[src/rtl/vTPU_pkg.sv]
// Shared vTPU array geometry and the activation skew scheduler's state encoding.
package vTPU_pkg;

  localparam int MUL_DATAWIDTH = 8;
  localparam int M             = 1;
  localparam int BETA          = 1;
  localparam int X_SCALED      = 8;
  localparam int ROW_W         = MUL_DATAWIDTH * M * BETA;
  localparam int K_W           = 16;
  localparam int DRAIN_CYCLES  = 16;

  typedef enum logic [1:0] {
    IDLE   = 2'd0,
    STREAM = 2'd1,
    FLUSH  = 2'd2,
    DONE   = 2'd3
  } sched_state_t;

endpackage

[src/rtl/act_skew_window.sv]
// Combinational diagonal window: row i is active while i <= c < i+k.
// Compares run one bit wider than c so i+k never wraps for the largest k.
module act_skew_window #(
  parameter int X_SCALED = 8,
  parameter int K_W      = 16
) (
  input  logic [K_W:0]        c,
  input  logic [K_W-1:0]      k,
  output logic [X_SCALED-1:0] active
);

  always_comb begin
    active = '0;
    for (int i = 0; i < X_SCALED; i++) begin
      active[i] = ({1'b0, c} >= (K_W+2)'(i)) &&
                  ({1'b0, c} <  ((K_W+2)'(i) + {2'b00, k}));
    end
  end

endmodule

[src/rtl/act_skew_scheduler.sv]
// Tile FSM streaming skewed activation rows into the systolic array: pops are
// combinational, array operands registered (pop at t -> operand at t+1), global stall keeps skew.
module act_skew_scheduler #(
  parameter int X_SCALED     = vTPU_pkg::X_SCALED,
  parameter int ROW_W        = vTPU_pkg::ROW_W,
  parameter int K_W          = vTPU_pkg::K_W,
  parameter int DRAIN_CYCLES = vTPU_pkg::DRAIN_CYCLES
) (
  input  logic                      clk,
  input  logic                      rst_n,
  input  logic                      start,
  input  logic [K_W-1:0]            cfg_k_len,
  input  logic                      acc_ready,
  input  logic [X_SCALED*ROW_W-1:0] fifo_data,
  input  logic [X_SCALED-1:0]       fifo_empty,
  output logic [X_SCALED-1:0]       fifo_pop,
  output logic [X_SCALED*ROW_W-1:0] acc_in,
  output logic [X_SCALED-1:0]       acc_valid,
  output logic                      acc_step,
  output logic                      busy,
  output logic                      stall,
  output logic                      done
);
  import vTPU_pkg::*;

  sched_state_t              state_q, state_d;
  logic [K_W-1:0]            k_q, k_d;
  logic [K_W:0]              c_q, c_d;
  logic [K_W:0]              d_q, d_d;
  logic [X_SCALED*ROW_W-1:0] acc_in_q, acc_in_d;
  logic [X_SCALED-1:0]       acc_valid_q, acc_valid_d;
  logic                      acc_step_q, acc_step_d;

  logic [X_SCALED-1:0]       active;
  logic                      in_stream;
  logic                      advance;
  logic [K_W:0]              last_c;

  act_skew_window #(
    .X_SCALED (X_SCALED),
    .K_W      (K_W)
  ) u_window (
    .c      (c_q),
    .k      (k_q),
    .active (active)
  );

  // Final stream step index is k+X_SCALED-2; k>=1 whenever STREAM is entered.
  assign last_c    = {1'b0, k_q} + (K_W+1)'(X_SCALED - 2);
  assign in_stream = (state_q == STREAM);
  assign stall     = in_stream && (!acc_ready || |(active & fifo_empty));
  assign advance   = in_stream && !stall;

  always_ff @(posedge clk) begin
    if (!rst_n) begin
      state_q     <= IDLE;
      k_q         <= '0;
      c_q         <= '0;
      d_q         <= '0;
      acc_in_q    <= '0;
      acc_valid_q <= '0;
      acc_step_q  <= 1'b0;
    end else begin
      state_q     <= state_d;
      k_q         <= k_d;
      c_q         <= c_d;
      d_q         <= d_d;
      acc_in_q    <= acc_in_d;
      acc_valid_q <= acc_valid_d;
      acc_step_q  <= acc_step_d;
    end
  end

  always_comb begin
    state_d = state_q;
    k_d     = k_q;
    c_d     = c_q;
    d_d     = d_q;
    unique case (state_q)
      IDLE: begin
        if (start) begin
          k_d     = cfg_k_len;
          c_d     = '0;
          state_d = (cfg_k_len != '0) ? STREAM : DONE;
        end
      end
      STREAM: begin
        if (advance) begin
          c_d = c_q + 1'b1;
          if (c_q == last_c) begin
            state_d = FLUSH;
            d_d     = '0;
          end
        end
      end
      FLUSH: begin
        d_d = d_q + 1'b1;
        if (d_q == (K_W+1)'(DRAIN_CYCLES - 1)) begin
          state_d = DONE;
        end
      end
      DONE: begin
        state_d = IDLE;
      end
      default: state_d = IDLE;
    endcase
  end

  // Stalled cycles emit no step and keep the last operands on the row inputs.
  always_comb begin
    fifo_pop    = advance ? active : '0;
    acc_step_d  = advance;
    acc_valid_d = advance ? active : '0;
    acc_in_d    = acc_in_q;
    if (advance) begin
      for (int i = 0; i < X_SCALED; i++) begin
        acc_in_d[i*ROW_W +: ROW_W] = active[i] ? fifo_data[i*ROW_W +: ROW_W] : '0;
      end
    end
  end

  assign acc_in    = acc_in_q;
  assign acc_valid = acc_valid_q;
  assign acc_step  = acc_step_q;
  assign busy      = (state_q != IDLE);
  assign done      = (state_q == DONE);

endmodule

[config.mk]
export PLATFORM = ihp-sg13g2
export DESIGN_NAME = act_skew_scheduler
export DESIGN_NICKNAME = d
export VERILOG_FILES = /design/src/rtl/vTPU_pkg.sv /design/src/rtl/act_skew_window.sv /design/src/rtl/act_skew_scheduler.sv
export SDC_FILE = /design/constraint.sdc
export NUM_CORES = 1
export LEC_CHECK = 0
export BUFFER_PORTS_ARGS = -buffer_cell sg13g2_buf_2
export CORE_MARGIN = 20
export CORE_UTILIZATION = 55
export DETAILED_ROUTE_END_ITERATION = 12
export PLACE_DENSITY = 0.77
export SETUP_SLACK_MARGIN = 0.2
export SYNTH_ARGS = -nofsm -noshare
export SYNTH_HDL_FRONTEND = slang
export SYNTH_SLANG_ARGS = --single-unit
[constraint.sdc]
create_clock -name clk -period 2.8 [get_ports clk]
set_input_delay 0.28 -clock clk [delete_from_list [all_inputs] [get_ports clk]]
set_output_delay 0.28 -clock clk [all_outputs]
set_load 0.005 [all_outputs]
==> summary.txt, run 1 <==
Status
  – Run status: complete, but fails checks
  – Failing checks: fanout limit, setup timing

Die
  – Area of the die: 53990 sq um
  – FP Rows: 50
  – Horizontal extent of the die: 232.4 um
  – Tap cells: 0
  – Effective utilization at floorplan: 56.08%
  – Std-Cell Core Area: 36290 sq um
  – Count of pins on the block boundary: 176
  – Die Y: 232.4 um

Placed design
  – Cell total after placement: 2039
  – Half-perimeter wire length after detailed placement: 50.18 mm
  – Port bufs: 175
  – Instance area at placement: 23910 sq um
  – Final RePlAce weighted congestion: 0.6214
  – Post-Place Worst Slack: -62.46 ps

Finish
  – Core occupancy in the finished layout: 77.12%
  – Area used by sequential logic in the layout: 6140 sq um
  – Antenna Cells: 0
  – Fraction of layout instances using a drive strength above 1: 25.11%
  – Synth-to-Final Area Change: 37.52%
  – Area of combinational cells with multiple inputs: 12790 sq um
  – Final design instance area without fill: 27990 sq um
  – Number of nets in the final layout: 2269
  – Fill cells: 1360
  – Count of placed standard cells in the final layout, fillers left out: 2178

Timing
  – Final Critical Period: 3166 ps
  – Count of final setup violators: 109
  – Setup_tns: -21330 ps
  – Transition time at the pin with the least slew margin: 429.1 ps
  – Achievable frequency: 315.8 MHz
  – Final setup slack of the worst path: -366.2 ps
  – Post-Route Skew: 14.46 ps
  – RSZ-0062 raised after global routing: true
  – Pins over their fanout limit: 1
  – Number of endpoints with negative hold slack in the final report: 0
  – Total count of max-transition violations in the final report: 0
  – Smallest hold slack: 95.54 ps
  – Post-route fraction of the period consumed by the critical path: 113.1%
  – Slew headroom: 82.88%

Logic synthesis
  – Most common cell in the synthesized netlist: sg13g2_nand2_1
  – Syn Inst Count: 1558
  – Syn_area_per_cell: 13.06 sq um
  – Post-synthesis sequential area ratio: 30.09%
  – Flip-flop and latch count after synthesis: 125
  – Synth warnings: 1
  – Top cells by area in the synthesized netlist: sg13g2_dfrbpq_1 30%, sg13g2_nand3_1 6.5%, sg13g2_a21oi_1 6.4%
  – Cell types with the highest counts after synthesis: 162 x sg13g2_nand2_1, 146 x sg13g2_nand3_1, 144 x sg13g2_a21oi_1, 134 x sg13g2_o21ai_1, 128 x sg13g2_nor2_1
  – Post-synth design cell area: 20350 sq um
  – Cell type with the largest total area after synthesis: sg13g2_dfrbpq_1
  – Number of distinct library cell variants in the gate-level netlist after synthesis: 38
  – Proportion of netlist area held by the largest area contributor: 30.09%
  – Synth Flop Type: sg13g2_dfrbpq_1

Global route
  – Maximum number of pins on one net before global-route repair: 17
  – Total GRT Usage: 15.86%
  – Number of global-route vias before repair: 13959
  – Initial antenna violation count: 0
  – Metal4 Track Usage GR: 3.170%
  – Total overflow reported by the global router: 0
  – GRT busiest layer: Metal2
  – Global routing Metal2 resource utilization: 38.46%
  – Metal3 usage in global routing: 23.73%
  – First-pass GRT wire length: 99.63 mm

CTS
  – Insertion delay of the later-clocked pin in the worst-skew pair: 370 ps
  – CTS tree: built
  – Total number of clock tree sinks: 125
  – Deepest clock path buffer count: 3
  – Clock slew seen by the registers of the worst setup and hold paths: 30 ps
  – CTS root buf: sg13g2_buf_8
  – CTS Buf Count: 49
  – Number of H-tree levels: 5

Setup path
  – CP Class: register to output pin
  – Crit-path max cell delay: 230 ps
  – Buffer and inverter count on the worst path: 7
  – Standard cell with the maximum stage delay on the critical path: sg13g2_dfrbpq_2
  – Family with the most delay on the worst path: simple AND/OR/NAND/NOR gates
  – Startpoint class of the critical path: register
  – Crit-path max FO: 7
  – Data arrival, critical path: 2890 ps
  – CP Capture Type: output pin
  – Required time at the worst-slack endpoint: 2520 ps
  – Cells along the critical path: buf_8 > nand3_1 > buf_4 > buf_2 > nor3_2 > buf_1 > nand4_1 > xnor2_1 > o21ai_1 > nand2_1 > nand3_1 > nand3b_1 > nor4_2 > buf_2 > nand2_2 > buf_1 > nor2_2 > buf_8

Drt
  – Total number of vias: 15623
  – Post-route DRC violation count: 0
  – Routed length on Metal4: 12.45 mm
  – Violation count after the first detailed-route iteration: 1761
  – Via density per instance: 7.173
  – Post-route Metal2 wirelength: 31.32 mm
  – WL/cell: 34.19 um
  – First-pass iteration count of the detailed router: 5
  – Routed Metal3 length: 30.22 mm
  – Wire length reported by the detailed router: 74.46 mm
  – Number of routed nets with antenna violations: 0

Flow run
  – Max-cap violations: 0

Power
  – Power density of the placed cells: 199.5 nW/um^2
  – Max IR drop VDD: 5.011 mV
  – Leakage power total: 783.5 nW
  – Total Power: 5.582 mW

Min path
  – Hold WC Path Type: input port to register
-- worst register-to-register path: stages, from the launching register on --
cell and delay (ps):
sg13g2_dfrbpq_2 230, sg13g2_buf_8 110, sg13g2_nand3_1 140, sg13g2_buf_4 130
sg13g2_buf_2 110, sg13g2_nor3_2 110, sg13g2_buf_1 140, sg13g2_nand4_1 210
sg13g2_xnor2_1 220, sg13g2_o21ai_1 150, sg13g2_nand2_1 80, sg13g2_nand3_1 60
sg13g2_nand3b_1 150, sg13g2_nor4_2 150, sg13g2_buf_2 130, sg13g2_nand2_2 80
sg13g2_buf_8 100, sg13g2_buf_8 70, sg13g2_buf_8 70, sg13g2_buf_8 70
sg13g2_buf_8 70, sg13g2_buf_8 70, sg13g2_buf_16 80, sg13g2_buf_16 80
sg13g2_nand2_1 50, sg13g2_a21oi_1 70
-- cell usage in the layout, fill, tap and decap left out, types with 39 or more instances in the layout --
cell and count:
sg13g2_xnor2_1 39, sg13g2_nand2_2 60, sg13g2_nand3_1 146, sg13g2_buf_2 245
sg13g2_a221oi_1 47, sg13g2_a21oi_1 96, sg13g2_inv_1 45, sg13g2_nand2b_1 39
sg13g2_buf_8 83, sg13g2_a21oi_2 49, sg13g2_o21ai_1 134, sg13g2_nor2_1 107
sg13g2_buf_1 291, sg13g2_tiehi 125, sg13g2_nand2_1 105, sg13g2_dfrbpq_1 116
-- cell type report --
| type | count | area share, % |
|---|---|---|
| Timing Repair Buffer | 611 | 22.76 |
| Inverter | 46 | 0.9206 |
| Multi-Input combinational cell | 1219 | 45.70 |
| Clock buffer | 49 | 5.375 |
| Sequential cell | 125 | 21.94 |
| Clock inverter | 3 | 0.05835 |
| Tie cell | 125 | 3.242 |
-- logic make-up after synthesis --
| kind of cell | count (synthesis) | synth area share, % |
|---|---|---|
| buffers and inverters | 213 | 10.31 |
| AOI/OAI and AO/OA | 385 | 19.25 |
| DFF | 125 | 30.09 |
| xor gates and xnor gates | 55 | 3.923 |
| other | 1 | 0.03567 |
| muxes | 31 | 2.764 |
| and+or+nand+nor | 748 | 33.62 |
-- path summary, 6_finish.rpt --
| path | startpoint | endpoint | slack [ps] | depth (start not counted) |
|---|---|---|---|---|
| setup / recovery | k_q[5] | fifo_pop[2] | -370 | 18 |
| hold reg to reg | acc_in[12] | acc_in[12] | 290 | 2 |
| setup reg to reg | k_q[5] | acc_in[30] | -280 | 25 |
| hold / removal | fifo_data[7] | acc_in[7] | 100 | 3 |
-- sequential cells by signal, summed over array words and instances (netlist names) --
signal,cells
acc_in,64
acc_step,1
acc_valid,8
c_q,17
d_q,17
k_q,16
state_q,2
-- metal layers --
metal | share of wire (%) | up-vias
Metal5 | 0.63 | -
Metal4 | 17 | 75
Metal1 | - | 6737
Metal2 | 42 | 7141
Metal3 | 41 | 1670
-- report_power, final --
part / internal [mW] / switching, mW
Clock: 1.70 / 0.769
Combinational: 0.282 / 0.371
Sequential: 2.45 / 0.0176
-- what timing repair did --
action	CTS	global route
hold buffers	0	0
setup buffers	57	30
setup endpoints to repair	118	118
resized for setup	167	138
pin swaps	97	59
Note: power is estimated with default switching activity, not from simulation.
==> run 2, diff against run 1 <==
- BUFFER_PORTS_ARGS: -buffer_cell sg13g2_buf_2 -> -buffer_cell sg13g2_buf_4
==> summary.txt, run 2 (same netlist as run 1, synthesis figures left out) <==
Drt
  – Number of routed nets with antenna violations: 0
  – Wire length reported by the detailed router: 69.67 mm
  – Total number of vias: 15068
  – Via density per instance: 6.830
  – Violation count after the first detailed-route iteration: 1531
  – Post-route DRC violation count: 0
  – WL/cell: 31.58 um
  – First-pass iteration count of the detailed router: 6

Status
  – Failing checks: fanout limit, setup timing
  – Run status: complete, but fails checks

Finish
  – Synth-to-Final Area Change: 41.29%
  – Core occupancy in the finished layout: 79.24%
  – Number of nets in the final layout: 2297
  – Most frequent cells in the layout: 313 x sg13g2_buf_1, 195 x sg13g2_buf_4, 155 x sg13g2_nand2_1, 146 x sg13g2_nand3_1
  – Count of placed standard cells in the final layout, fillers left out: 2206
  – Largest register FFs: 64
  – Most frequent standard cell in the layout excluding fill and tap cells: sg13g2_buf_1
  – Fraction of layout instances using a drive strength above 1: 21.85%
  – Final design instance area without fill: 28750 sq um
  – Antenna Cells: 0

Setup path
  – Launch point of the worst reg-to-reg path: k_q[4]
  – CP Class: register to output pin
  – Required time at the worst-slack endpoint: 2520 ps
  – Cells along the critical path: buf_8 > buf_2 > nand4_1 > or4_1 > a22oi_1 > nand4_1 > buf_2 > or4_1 > a221oi_1 > buf_2 > nand3b_1 > o21ai_1 > nor4_2 > and2_2 > buf_8 > and2_1 > buf_4
  – Standard cell with the maximum stage delay on the critical path: sg13g2_or4_1
  – Startpoint class of the critical path: register
  – Most prevalent standard cell on the critical path: sg13g2_buf_2
  – CP Capture Type: output pin
  – Crit-path max cell delay: 260 ps
  – Data arrival, critical path: 2930 ps
  – Critical path origin: k_q[4]
  – Crit-path max FO: 7

Timing
  – Number of endpoints with negative hold slack in the final report: 0
  – Slew headroom: 78.22%
  – Smallest hold slack: 78.23 ps
  – Post-Route Skew: 14.61 ps
  – Final Critical Period: 3214 ps
  – Pins over their fanout limit: 1
  – Setup_tns: -17740 ps
  – Post-route fraction of the period consumed by the critical path: 114.8%
  – RSZ-0062 raised after global routing: true
  – Achievable frequency: 311.1 MHz
  – Final setup slack of the worst path: -414.3 ps
  – Total count of max-transition violations in the final report: 0
  – Transition time at the pin with the least slew margin: 546.2 ps
  – Count of final setup violators: 115

Placed design
  – Post-Place Worst Slack: -289.3 ps
  – Instance area at placement: 24670 sq um
  – Cell total after placement: 2014
  – Half-perimeter wire length after detailed placement: 49.82 mm
  – Port bufs: 175
  – Final RePlAce weighted congestion: 0.6462

Global route
  – Maximum number of pins on one net before global-route repair: 17
  – Total overflow reported by the global router: 0
  – Total GRT Usage: 15.21%
  – Initial antenna violation count: 0
  – First-pass GRT wire length: 96.11 mm
  – Number of global-route vias before repair: 13639

Die
  – Die Y: 232.4 um
  – Effective utilization at floorplan: 56.08%
  – Tap cells: 0
  – FP Rows: 50
  – Count of pins on the block boundary: 176
  – Area of the die: 53990 sq um
  – Horizontal extent of the die: 232.4 um
  – Std-Cell Core Area: 36290 sq um

CTS
  – Total number of clock tree sinks: 125
  – CTS tree: built
  – Clock slew seen by the registers of the worst setup and hold paths: 30 ps
  – CTS root buf: sg13g2_buf_8
  – Deepest clock path buffer count: 3
  – Insertion delay of the later-clocked pin in the worst-skew pair: 380 ps
  – Number of H-tree levels: 5
  – Post-CTS Hold Fix Bufs: 0
  – CTS Buf Count: 49

Power
  – Leakage power total: 730.1 nW
  – Max IR drop VDD: 10.67 mV
  – Power density of the placed cells: 193.3 nW/um^2
  – Total Power: 5.559 mW

Flow run
  – Max-cap violations: 0

Min path
  – Hold WC Path Type: input port to register
  – Worst min-delay path startpoint: fifo_data[52]
run 2: cell types whose count changed in the layout (fill, tap and decap cells not counted), sizes merged:
| cell | change |
|---|---|
| buf | +28 |
run 2: path summary, 6_finish.rpt:
| check | to | slack, ps | depth (start not counted) |
|---|---|---|---|
| hold reg to reg | acc_in[28] | 300 | 2 |
| setup / recovery | fifo_pop[0] | -410 | 17 |
| hold / removal | acc_in[52] | 80 | 3 |
| setup reg to reg | acc_in[24] | -300 | 21 |
run 2: routing by layer:
| layer | share of wire [%] | global-route usage [%] | wire, um |
|---|---|---|---|
| Metal2 | 43 | 36.42 | 29960 |
| Metal3 | 42 | 23.33 | 28980 |
| Metal4 | 15 | 2.629 | 10170 |
| Metal5 | 0.81 | 0.1659 | 563 |
run 2: layout make-up:
cell class              instances  area [sq um]
clock inverters                 3         16.33
flip-flops and latches        125          6147
tie cells                     125         907.2
inverters                      46         264.9
clock buffers                  49          1504
repair buffers                639          7430
multi-input cells            1219         12480
fillers                      1438          7535
run 2: critical path: cells and delay by family (launching register included):
family	cells	cell delay (ps)
and+or+nand+nor	8	1400
buffers and inverters	6	620
AOI/OAI and AO/OA	3	310
DFF	1	210
run 2: repair_timing:
| action | 4_1_cts | 5_1_grt |
|---|---|---|
| setup buffers | 81 | 59 |
| pin swaps | 59 | 131 |
| endpoints found under the setup margin | 118 | 118 |
| gates resized for setup | 100 | 130 |
run 2: where the power goes:
group | internal [mW] | switching [mW] | total, mW
clock network | 1.70 | 0.744 | 2.44
registers | 2.45 | 0.0190 | 2.47
logic | 0.303 | 0.349 | 0.652
total | 4.45 | 1.11 | 5.56
